**config.mk**
```make
export PLATFORM = asap7
export DESIGN_NAME = xrv1_div_iq
export DESIGN_NICKNAME = d
export VERILOG_FILES = /design/src/rtl/xrv1_div_iq_pkg.sv /design/src/rtl/xrv1_div_iq_fifo.sv /design/src/rtl/xrv1_div_iq.sv
export SDC_FILE = /design/constraint.sdc
export NUM_CORES = 1
export LEC_CHECK = 0
export ABC_AREA = 1
export BUFFER_PORTS_ARGS = -buffer_cell BUFx2_ASAP7_75t_R
export CAP_MARGIN = 20
export CORE_MARGIN = 1
export CORE_UTILIZATION = 59
export CORNER = TC
export CTS_BUF_LIST = BUFx16f_ASAP7_75t_R
export DETAILED_ROUTE_END_ITERATION = 6
export PLACE_DENSITY = 0.82
export REMOVE_ABC_BUFFERS = 1
export SYNTH_ARGS = -nofsm -noshare
export SYNTH_HDL_FRONTEND = slang
export SYNTH_SLANG_ARGS = --single-unit
```
**constraint.sdc**
```tcl
# times in ps, capacitances in fF
create_clock -name clk_i -period 286 [get_ports clk_i]
set_input_delay 28.6 -clock clk_i [delete_from_list [all_inputs] [get_ports clk_i]]
set_output_delay 28.6 -clock clk_i [all_outputs]
set_load 1 [all_outputs]
```
**src/rtl/xrv1_div_iq_pkg.sv**
```systemverilog
// Shared types for the divider issue queue: opcode encoding and the packed queue entry.
package xrv1_div_pkg;

  localparam int DIV_DATA_W = 32;
  localparam int DIV_ITAG_W = 4;

  typedef enum logic [1:0] {
    DIV  = 2'b00,
    DIVU = 2'b01,
    REM  = 2'b10,
    REMU = 2'b11
  } div_opc_e;

  // Field widths are fixed here; the top-level width parameters must match them.
  typedef struct packed {
    div_opc_e                opc;
    logic [DIV_DATA_W-1:0]   src0;
    logic [DIV_DATA_W-1:0]   src1;
    logic [DIV_ITAG_W-1:0]   itag;
  } div_iq_entry_t;

endpackage

```
**src/rtl/xrv1_div_iq_fifo.sv**
```systemverilog
// In-order entry store with pointers, occupancy count and flush; head visible one cycle after write.
// Caller must not push when full; flush suppresses push and pop in the same cycle.
module xrv1_div_iq_fifo
  import xrv1_div_pkg::*;
#(
  parameter int depth_p = 4
) (
  input  logic                      clk,
  input  logic                      rst,
  input  logic                      push_vld,
  input  div_iq_entry_t             push_dat,
  input  logic                      pop_vld,
  input  logic                      flush,
  output div_iq_entry_t             head_dat,
  output logic [$clog2(depth_p):0]  cnt,
  output logic                      full,
  output logic                      empty
);

  localparam int PTR_W = $clog2(depth_p);
  localparam int CNT_W = PTR_W + 1;
  localparam logic [CNT_W-1:0] FULL_CNT = CNT_W'(depth_p);

  div_iq_entry_t    mem [depth_p];
  logic [PTR_W-1:0] wr_ptr;
  logic [PTR_W-1:0] rd_ptr;
  logic             push;
  logic             pop;

  assign push = push_vld && !flush;
  assign pop  = pop_vld && !flush;

  always_ff @(posedge clk) begin
    if (rst) begin
      wr_ptr <= '0;
      rd_ptr <= '0;
      cnt    <= '0;
    end else if (flush) begin
      rd_ptr <= wr_ptr;
      cnt    <= '0;
    end else begin
      if (push) wr_ptr <= wr_ptr + PTR_W'(1);
      if (pop)  rd_ptr <= rd_ptr + PTR_W'(1);
      if (push && !pop)      cnt <= cnt + CNT_W'(1);
      else if (pop && !push) cnt <= cnt - CNT_W'(1);
    end
  end

  // Storage is deliberately left out of reset.
  always_ff @(posedge clk) begin
    if (push) mem[wr_ptr] <= push_dat;
  end

  assign head_dat = mem[rd_ptr];
  assign full     = (cnt == FULL_CNT);
  assign empty    = (cnt == '0);

endmodule

```
**src/rtl/xrv1_div_iq.sv**
```systemverilog
// Issue queue feeding the divider one op at a time; enqueue-to-request latency is one cycle.
// Dispatch is stalled only when full; the divider stalls via div_rdy_i and no new op issues while one is in flight.
module xrv1_div_iq
  import xrv1_div_pkg::*;
#(
  parameter int data_width_p = DIV_DATA_W,
  parameter int ITAG_WIDTH_P = DIV_ITAG_W,
  parameter int depth_p      = 4
) (
  input  logic                      clk_i,
  input  logic                      rst_i,
  input  logic                      iq_vld_i,
  output logic                      iq_rdy_o,
  input  logic [1:0]                iq_opc_i,
  input  logic [data_width_p-1:0]   iq_src0_i,
  input  logic [data_width_p-1:0]   iq_src1_i,
  input  logic [ITAG_WIDTH_P-1:0]   iq_itag_i,
  output logic                      div_req_o,
  input  logic                      div_rdy_i,
  output logic [1:0]                div_opc_o,
  output logic [data_width_p-1:0]   div_src0_o,
  output logic [data_width_p-1:0]   div_src1_o,
  output logic [ITAG_WIDTH_P-1:0]   div_itag_o,
  input  logic                      div_res_vld_i,
  input  logic                      flush_i,
  output logic [$clog2(depth_p):0]  iq_cnt_o,
  output logic                      iq_busy_o
);

  div_iq_entry_t in_ent;
  div_iq_entry_t head_ent;
  logic          fifo_full;
  logic          fifo_empty;
  logic          enq;
  logic          xfer;
  logic          busy;
  logic          stale;

  assign in_ent = '{opc: div_opc_e'(iq_opc_i), src0: iq_src0_i, src1: iq_src1_i, itag: iq_itag_i};

  assign iq_rdy_o  = !fifo_full;
  assign enq       = iq_vld_i && iq_rdy_o && !flush_i;
  assign div_req_o = !fifo_empty && !busy && !flush_i;
  assign xfer      = div_req_o && div_rdy_i;

  xrv1_div_iq_fifo #(
    .depth_p (depth_p)
  ) u_fifo (
    .clk      (clk_i),
    .rst      (rst_i),
    .push_vld (enq),
    .push_dat (in_ent),
    .pop_vld  (xfer),
    .flush    (flush_i),
    .head_dat (head_ent),
    .cnt      (iq_cnt_o),
    .full     (fifo_full),
    .empty    (fifo_empty)
  );

  // Zero the data bus whenever no request is presented.
  assign div_opc_o  = div_req_o ? head_ent.opc  : 2'b00;
  assign div_src0_o = div_req_o ? head_ent.src0 : '0;
  assign div_src1_o = div_req_o ? head_ent.src1 : '0;
  assign div_itag_o = div_req_o ? head_ent.itag : '0;

  // Transfer and completion never coincide because req is gated by busy.
  always_ff @(posedge clk_i) begin
    if (rst_i)              busy <= 1'b0;
    else if (xfer)          busy <= 1'b1;
    else if (div_res_vld_i) busy <= 1'b0;
  end

  assign iq_busy_o = busy;

  // A completion for an op orphaned by reset is expected; any other idle completion is a protocol error.
  always_ff @(posedge clk_i) begin
    if (rst_i)     stale <= 1'b1;
    else if (xfer) stale <= 1'b0;
  end

  always_ff @(posedge clk_i) begin
    if (!rst_i) begin
      assert (!(div_res_vld_i && !busy && !stale))
        else $error("div_res_vld_i asserted with no op in flight");
    end
  end

endmodule

```
==> results.yml, run 1 <==
pwr:
  powerDensity_mw_per_mm2: 15600
  p_total_mw: 3.56
  ir_worst_vdd_mv: 5.44
  leakage_nw: 236
clock_tree:
  insertion_delay_ps: 70
  cts-root-buf: "BUFx16f"
  cts_tree: "done"
  clk_pin_slew_worst_paths_ps: 21
  htree_num_levels: 1
  cts-buffers-inserted: 17
  cts.sinks: 290
  clock_path_buffers: 3
yosys:
  ys_seq_area_share_pct: 45.6
  postSynthCellCount: 1378
  synth_cell_type_count: 22
  yosysTopAreaCellShare_pct: 45.6
  synth_area_um2: 185
  synth_area_leaders: "DFFHQNx1, AO21x1, OA21x2, NAND2x1, NOR2x1"
  ys_ff_latch: 290
  avgSynthCellArea_um2: 0.135
  ys_warn_count: 1
  synth_largest_area_cell: "DFFHQNx1"
setup_path:
  regToRegSetupSlack_ps: -36
  cp_max_fo: 57
  r2r_start: "u_fifo.cnt[1]"
  r2r_cells: 9
  critPathLaunchType: "flip-flop"
  end_kind: "primary output"
  reg2reg_to: "u_fifo.mem[0][9]"
  path_class: "reg2out"
  crit_required_ps: 257
  worstPathArrival_ps: 321
floorplanning:
  start_util_pct: 59.8
  row_count: 65
  die_y_um: 19.7
  core_um2: 310
  ioPinCount: 152
  die_area_um2: 389
  die_w_um: 19.7
sta:
  finalHoldViolCount: 0
  rsz0062_at_grt: "yes"
  finalCritPeriodShare_pct: 122
  slew-limit-headroom_pct: 64.9
  setup_viol: 296
  clock_skew_ps: 7.79
  max_freq_mhz: 2860
  setup_slack_ps: -63.2
  period_needed_ps: 349
  slew_viol_final: 0
  worst_pin_slew_ps: 112
grt:
  grt_pass1_wl_um: 6050
  grt_max_degree: 59
  grt.overflow.total: 0
  grt_pass1_vias: 12300
  grt_usage_pct: 11.7
final_layout:
  drive_gt1_share_pct: 40.9
  synthToLayoutAreaGrowth_pct: 23.1
  antenna_cells: 0
  final_common_cell: "AO21x1"
  final_nets: 1702
  layout_common_cells: "AO21x1, DFFHQNx1, BUFx2"
route:
  final_antenna_net_count: 0
  wl_per_cell_um: 2.33
  viasPerCell: 7.58
  drt_iter0_markers: 336
  dr.pass1.iters: 4
  vias: 13400
  drc: 0
  wirelength_um: 4120
min_path:
  holdPathEnd: "u_fifo.mem[0][51]"
  hold_depth: 3
  hp-start: "iq_src0_i[15]"
  hp-class: "in2reg"
placed_design:
  pre_cts_slack_ps: -3.01
  dpl.hpwl_um: 2200
  gp_congestion: 0.538
  io_buffers: 151
outcome:
  status: "finished with violations"
  violations: "negative setup slack"
run:
  cap_violations: 0
-- what timing repair did --
item,CTS,global route
gates cloned,13,24
gates resized for setup,57,168
setup buffers,12,16
setup endpoints to repair,128,315
endpoints found under the hold margin,286,3
hold buffers,85,2
pin swaps,7,7
-- Yosys cell counts (all sizes together) --
library cell,count
OA21,144
NOR2,145
AND3,5
NAND3,2
XOR2,1
OR4,2
AO21,423
DFFHQN,290
BUF,116
AOI21,74
AND2,3
INV,17
OAI21,4
NAND2,152
-- routing by layer --
metal	track usage (%)	part of all wire (%)	wire length, um	vias to the layer above
M1	-	-	-	5162
M2	27.0	36	1470	7220
M3	25.3	51	2120	892
M4	1.98	10	432	105
M5	2.01	2.5	101	0
M6	0	0	0	0
M7	0	0	0	-
-- state kept, by name, indices dropped and copies added, names as in the netlist, named ones only --
register       count
iq_busy_o          1
u_fifo.cnt         3
u_fifo.wr_ptr      2
u_fifo.rd_ptr      2
u_fifo.mem       280
-- final cells by class --
cell class,count,area [um2]
clock buffer,19,6.09
inverter,17,0.875
clock inverter,9,0.933
timing repair buffer,343,37.7
fill,1409,81.6
multi-input combinational,957,94.3
tap,130,3.79
sequential,290,84.6
-- critical path: stages, from the launching register on --
cell and delay (ps):
DFFHQNx3 87, BUFx3 31, BUFx16f 26, AO21x1 40
AOI21x1 14, BUFx3 22
-- how the worst max path moves through the flow --
stage | from | to | slack, ps
after global placement | u_fifo.cnt[1] | u_fifo.mem[3][8] | 3
after global routing | flip-flop | div_src0_o[16] | -65
after floorplan | flip-flop | div_itag_o[0] | -798
final | flip-flop | div_src0_o[16] | -63
after detailed placement | u_fifo.cnt[1] | u_fifo.mem[3][7] | -3
after CTS | flip-flop | div_src0_o[23] | -41
-- through the flow --
stage               area, um2  cells  setup TNS (ps)  util (%)  hold WS (ps)
floorplan                 175   1262         -142515         -          36.8
global placement          196   1586               0      63.3          58.7
detailed placement        196   1586           -27.6      63.3          58.9
CTS                       216   1724           -2944      69.6        0.0679
global route              228   1765           -7378      73.7        0.0276
finish                    228   1765           -5638      73.7         0.683
-- power breakdown --
group	total, mW	switching [mW]	internal, mW	leakage, nW
registers	1.82	0.196	1.63	65.3
clock network	0.907	0.434	0.474	10.6
logic	0.834	0.316	0.518	160
total	3.56	0.946	2.62	236
-- kinds of logic after synthesis --
kind of cell | after synthesis | share of synthesized area, %
AO/OA/AOI/OAI | 645 | 33.3
buffers and inverters | 133 | 6.24
flip-flops | 290 | 45.6
AND/OR/NAND/NOR | 309 | 14.8
XOR/XNOR | 1 | 0.0865
No activity file was read; power rests on OpenSTA's default activity.
==> inputs of run 2 (changes only) <==
--- a/config.mk
+++ b/config.mk
@@ -9,11 +9,12 @@
 export BUFFER_PORTS_ARGS = -buffer_cell BUFx2_ASAP7_75t_R
 export CAP_MARGIN = 20
 export CORE_MARGIN = 1
-export CORE_UTILIZATION = 59
+export CORE_UTILIZATION = 61
 export CORNER = TC
-export CTS_BUF_LIST = BUFx16f_ASAP7_75t_R
+export CTS_BUF_LIST = BUFx4_ASAP7_75t_R BUFx8_ASAP7_75t_R
+export CTS_CLUSTER_SIZE = 28
 export DETAILED_ROUTE_END_ITERATION = 6
-export PLACE_DENSITY = 0.82
+export PLACE_DENSITY = 0.84
 export REMOVE_ABC_BUFFERS = 1
 export SYNTH_ARGS = -nofsm -noshare
 export SYNTH_HDL_FRONTEND = slang
==> results.yml, run 2 (same netlist as run 1, synthesis figures left out) <==
setup_path:
  end_kind: "primary output"
  path_delay_family: "buffers and inverters"
  cp_max_fo: 37
  path_buf_inv: 3
  crit_required_ps: 257
  critPathSlowestCell: "DFFHQNx3"
  critPathLaunchType: "flip-flop"
  path_class: "reg2out"
  critPathMaxStageDelay_ps: 72
  worstPathArrival_ps: 333
  crit_top_cell: "AO21x1"
  cp_cell_sequence: "BUFx12f, BUFx10, AO21x1, AO21x1, AOI21x1, BUFx2"
final_layout:
  largest_reg_flops: 280
  synthToLayoutAreaGrowth_pct: 24.3
  instances_no_fill: 1918
  largestRegisters: "u_fifo.mem: 280 flops, u_fifo.cnt: 3 flops"
  fill_cells: 1245
  drive_gt1_share_pct: 41.8
  antenna_cells: 0
  layout_common_cells: "AO21x1, BUFx2, DFFHQNx1"
  regMostFlops: "u_fifo.mem"
  final_nets: 1839
  final_common_cell: "AO21x1"
grt:
  grt_pass1_wl_um: 6560
  grt_max_degree: 71
  grt_usage_pct: 13.0
  grt.overflow.total: 0
  grt_pass1_vias: 13400
route:
  wirelength_um: 4140
  drt_iter0_markers: 390
  viasPerCell: 7.38
  dr.pass1.iters: 4
  vias: 14100
  drc: 0
  final_antenna_net_count: 0
  wl_per_cell_um: 2.16
clock_tree:
  insertion_delay_ps: 95
  cts_tree: "done"
  htree_num_levels: 2
  cts.sinks: 290
  cts-buffers-inserted: 36
  cts-root-buf: "BUFx4"
  clock_path_buffers: 3
  clk_pin_slew_worst_paths_ps: 16
sta:
  clock_skew_ps: 7.10
  setup_slack_ps: -75.7
  finalCritPeriodShare_pct: 126
  finalHoldViolCount: 0
  worst_pin_slew_ps: 108
  period_needed_ps: 362
  rsz0062_at_grt: "yes"
  slew_viol_final: 0
  setup_viol: 72
  slew-limit-headroom_pct: 66.3
  max_freq_mhz: 2760
floorplanning:
  core_um2: 300
  die_y_um: 19.4
  ioPinCount: 152
  die_area_um2: 378
  start_util_pct: 61.7
  row_count: 64
  die_w_um: 19.4
pwr:
  powerDensity_mw_per_mm2: 16000
  leakage_nw: 222
  ir_worst_vdd_mv: 4.81
outcome:
  violations: "negative setup slack"
  status: "finished with violations"
min_path:
  hp-class: "in2reg"
run:
  cap_violations: 0
placed_design:
  dp_cells: 1601
  dpl.hpwl_um: 2320
  pre_cts_slack_ps: 12.7
  io_buffers: 151
  gp_congestion: 0.540
==> run 2: changes by cell type in the layout (fill, tap and decap cells not counted), moves of 4 or more <==
cell | before | now
NOR2x1 | 125 | 145
BUFx4 | 1 | 18
BUFx8 | 2 | 43
NAND2x1 | 92 | 149
BUFx4f | 9 | 5
BUFx16f | 28 | 2
BUFx12f | 24 | 17
NOR2x2 | 20 | 0
BUFx3 | 63 | 59
BUFx2 | 199 | 336
NAND2x2 | 62 | 3
==> run 2: power breakdown <==
part           switching, mW  leakage, nW  total, mW  internal [mW]
registers              0.178         65.3       1.81           1.63
clock network          0.434         12.3       1.02          0.589
logic                  0.329          145      0.858          0.529
total                  0.941          222       3.69           2.75
==> run 2: cell type report <==
type / count / area (um2) / area share (%)
Timing Repair inverter: 2 / 0.146 / 0.0633
Clock buffer: 57 / 8.81 / 3.82
Sequential cell: 290 / 84.6 / 36.7
Multi-Input combinational cell: 955 / 89.3 / 38.7
Clock inverter: 8 / 0.554 / 0.240
Timing Repair Buffer: 461 / 42.4 / 18.4
Tap cell: 128 / 3.73 / 1.62
Inverter: 17 / 0.933 / 0.405
==> run 2: routing by layer <==
metal	vias up	global-route usage [%]	routed length, um
M1	5452	-	-
M2	7555	30.1	1500
M3	1008	27.0	2030
M4	134	2.73	477
M5	0	3.05	132
M6	0	0	0
M7	-	0	0
==> run 2: final timing paths <==
kind	slack (ps)	from	to	cells after the start
max	-76	flip-flop	div_src0_o[29]	6
min	7	div_rdy_i	flip-flop	4
max reg2reg	-0.4	u_fifo.cnt[1]	u_fifo.mem[1][44]	8
min reg2reg	63	u_fifo.rd_ptr[1]	flip-flop	2
==> run 2: what timing repair did <==
action / CTS / global route
gates resized for setup: 68 / 32
hold buffers: 225 / 1
gates cloned: 11 / 3
endpoints found under the setup margin: 71 / 131
pin swaps: 9 / 5
setup buffers: 7 / 5
endpoints found under the hold margin: 290 / 1
==> run 2: stage by stage <==
stage          util [%]  cell area [um2]  TNS (ps)  power [mW]  hold slack (ps)
2_1_floorplan         -              175   -142515        2.49             36.8
3_3_place_gp       65.8              198         0        2.58             58.4
3_5_place_dp       65.8              198         0        2.60             58.7
4_1_cts            75.9              228     -4512        3.67            0.804
5_1_grt            76.7              230     -5509        3.77             3.92
6_report           76.7              230     -4687        3.69             7.32
==> run 2: worst reg2reg max path, stage by stage, from the launching register on <==
cell and delay [ps]:
DFFHQNx1 61, NAND2x2 23, INVx2 12, AOI21x1 20
AND2x4 28, NAND2x2 28, BUFx10 50, NAND2x1 25
OA21x2 24
==> inputs of run 3 (changes only) <==
--- a/config.mk
+++ b/config.mk
@@ -14,7 +14,7 @@
 export CTS_BUF_LIST = BUFx4_ASAP7_75t_R BUFx8_ASAP7_75t_R
 export CTS_CLUSTER_SIZE = 28
 export DETAILED_ROUTE_END_ITERATION = 6
-export PLACE_DENSITY = 0.84
+export PLACE_DENSITY = 0.91
 export REMOVE_ABC_BUFFERS = 1
 export SYNTH_ARGS = -nofsm -noshare
 export SYNTH_HDL_FRONTEND = slang
==> results.yml, run 3 (same netlist as run 1, synthesis figures left out) <==
final_layout:
  layout_common_cells: "AO21x1, BUFx2, DFFHQNx1"
  final_nets: 1843
  final_core_util_pct: 76.6
  synthToLayoutAreaGrowth_pct: 24.2
  fill_cells: 1168
  largestRegisters: "u_fifo.mem: 280 flops, u_fifo.cnt: 3 flops"
  instances_no_fill: 1921
  antenna_cells: 0
  drive_gt1_share_pct: 41.9
  final_common_cell: "AO21x1"
  regMostFlops: "u_fifo.mem"
  largest_reg_flops: 280
sta:
  period_needed_ps: 353
  slew-limit-headroom_pct: 66.0
  rsz0062_at_grt: "yes"
  slew_viol_final: 0
  finalHoldViolCount: 0
  clock_skew_ps: 5.07
  setup_viol: 84
  fin_hold_ws_ps: 4.36
  worst_pin_slew_ps: 109
  max_freq_mhz: 2830
  setup_slack_ps: -67.2
  finalCritPeriodShare_pct: 123
floorplanning:
  ioPinCount: 152
  die_w_um: 19.4
  die_y_um: 19.4
  die_area_um2: 378
  row_count: 64
  core_um2: 300
  start_util_pct: 61.7
route:
  wl_per_cell_um: 2.28
  vias: 14300
  drt_iter0_markers: 351
  wirelength_um: 4380
  dr.pass1.iters: 4
  final_antenna_net_count: 0
  viasPerCell: 7.45
  drc: 0
pwr:
  p_int_mw: 2.74
  ir_worst_vdd_mv: 4.44
  pwr-share-comb_pct: 23.8
  switching_share_pct: 25.8
  clkPwrFrac_pct: 27.1
  powerDensity_mw_per_mm2: 16000
  pwr-share-seq_pct: 49.1
  leakage_nw: 221
  p_sw_uw: 952
min_path:
  hp-class: "in2reg"
grt:
  grt.overflow.total: 0
  grt_usage_pct: 13.6
  grt_pass1_wl_um: 6830
  grt_max_degree: 61
  grt_pass1_vias: 13700
setup_path:
  path_class: "reg2out"
  worstPathArrival_ps: 325
  critPathLaunchType: "flip-flop"
  cp_max_fo: 8
  end_kind: "primary output"
  crit_required_ps: 257
clock_tree:
  cts-root-buf: "BUFx4"
  insertion_delay_ps: 91
  cts.sinks: 290
  clock_path_buffers: 3
  htree_num_levels: 2
  cts-buffers-inserted: 35
  clk_pin_slew_worst_paths_ps: 15
  cts_tree: "done"
outcome:
  status: "finished with violations"
  violations: "negative setup slack"
placed_design:
  dpl.hpwl_um: 2290
  gp_congestion: 0.539
  dp_cells: 1594
  io_buffers: 151
run:
  cap_violations: 0
## run 3: what timing repair did
item	4_1_cts	5_1_grt
hold buffers	232	1
pin swaps	7	8
gates cloned	13	5
setup buffers	8	5
setup endpoints to repair	71	138
endpoints found under the hold margin	290	3
resized for setup	69	32
## run 3: per-stage QoR
stage               setup TNS (ps)  instance area, um2  power (mW)  setup slack (ps)
floorplan                  -142515                 175        2.49              -798
global placement                 0                 197        2.58              12.5
detailed placement               0                 197        2.59              7.82
CTS                          -4094                 228        3.66             -61.2
global route                 -5137                 230        3.78             -77.6
finish                       -4161                 230        3.69             -67.2
## run 3: final timing paths
kind	start	end	slack, ps	cells past startpoint
worst min-delay path	rst_i	u_fifo.wr_ptr[1]	4	5
worst max-delay path	flip-flop	div_src1_o[6]	-67	6
worst max register to register	u_fifo.cnt[0]	u_fifo.mem[2][34]	-11	8
worst min register to register	u_fifo.mem[3][13]	u_fifo.mem[3][13]	65	2
## run 3: layer usage
metal | share of wire, % | wire length, um | global-route usage [%] | up-vias
M4 | 12 | 508 | 2.75 | 149
M1 | - | - | - | 5459
M7 | 0 | 0 | 0 | -
M3 | 52 | 2290 | 30.2 | 1106
M6 | 0 | 0 | 0 | 0
M5 | 3.5 | 151 | 3.19 | 0
M2 | 33 | 1420 | 29.3 | 7601
## run 3: power by group through the flow
stage	clock network [mW]	logic (mW)	registers (mW)
4_1_cts	0.995	0.855	1.81
2_1_floorplan	0	0.661	1.83
6_report	1.00	0.881	1.81
3_5_place_dp	0	0.753	1.84
5_1_grt	1.04	0.914	1.82
3_3_place_gp	0	0.741	1.84
## run 3: cell type report
cell class,instances,area (um2),area share [%]
multi-input cells,955,89.3,38.8
flip-flops and latches,290,84.6,36.7
repair buffers,466,42.4,18.4
clock buffers,58,8.69,3.77
well taps,128,3.73,1.62
inverters,17,0.948,0.412
clock inverters,5,0.365,0.158
repair inverters,2,0.262,0.114
## run 3: critical path, cell delays in order, from the launching register on
cell and delay (ps):
DFFHQNx3 78, BUFx12f 31, BUFx8 32, AO21x1 23, AO21x1 26, AOI21x1 16, BUFx2 23
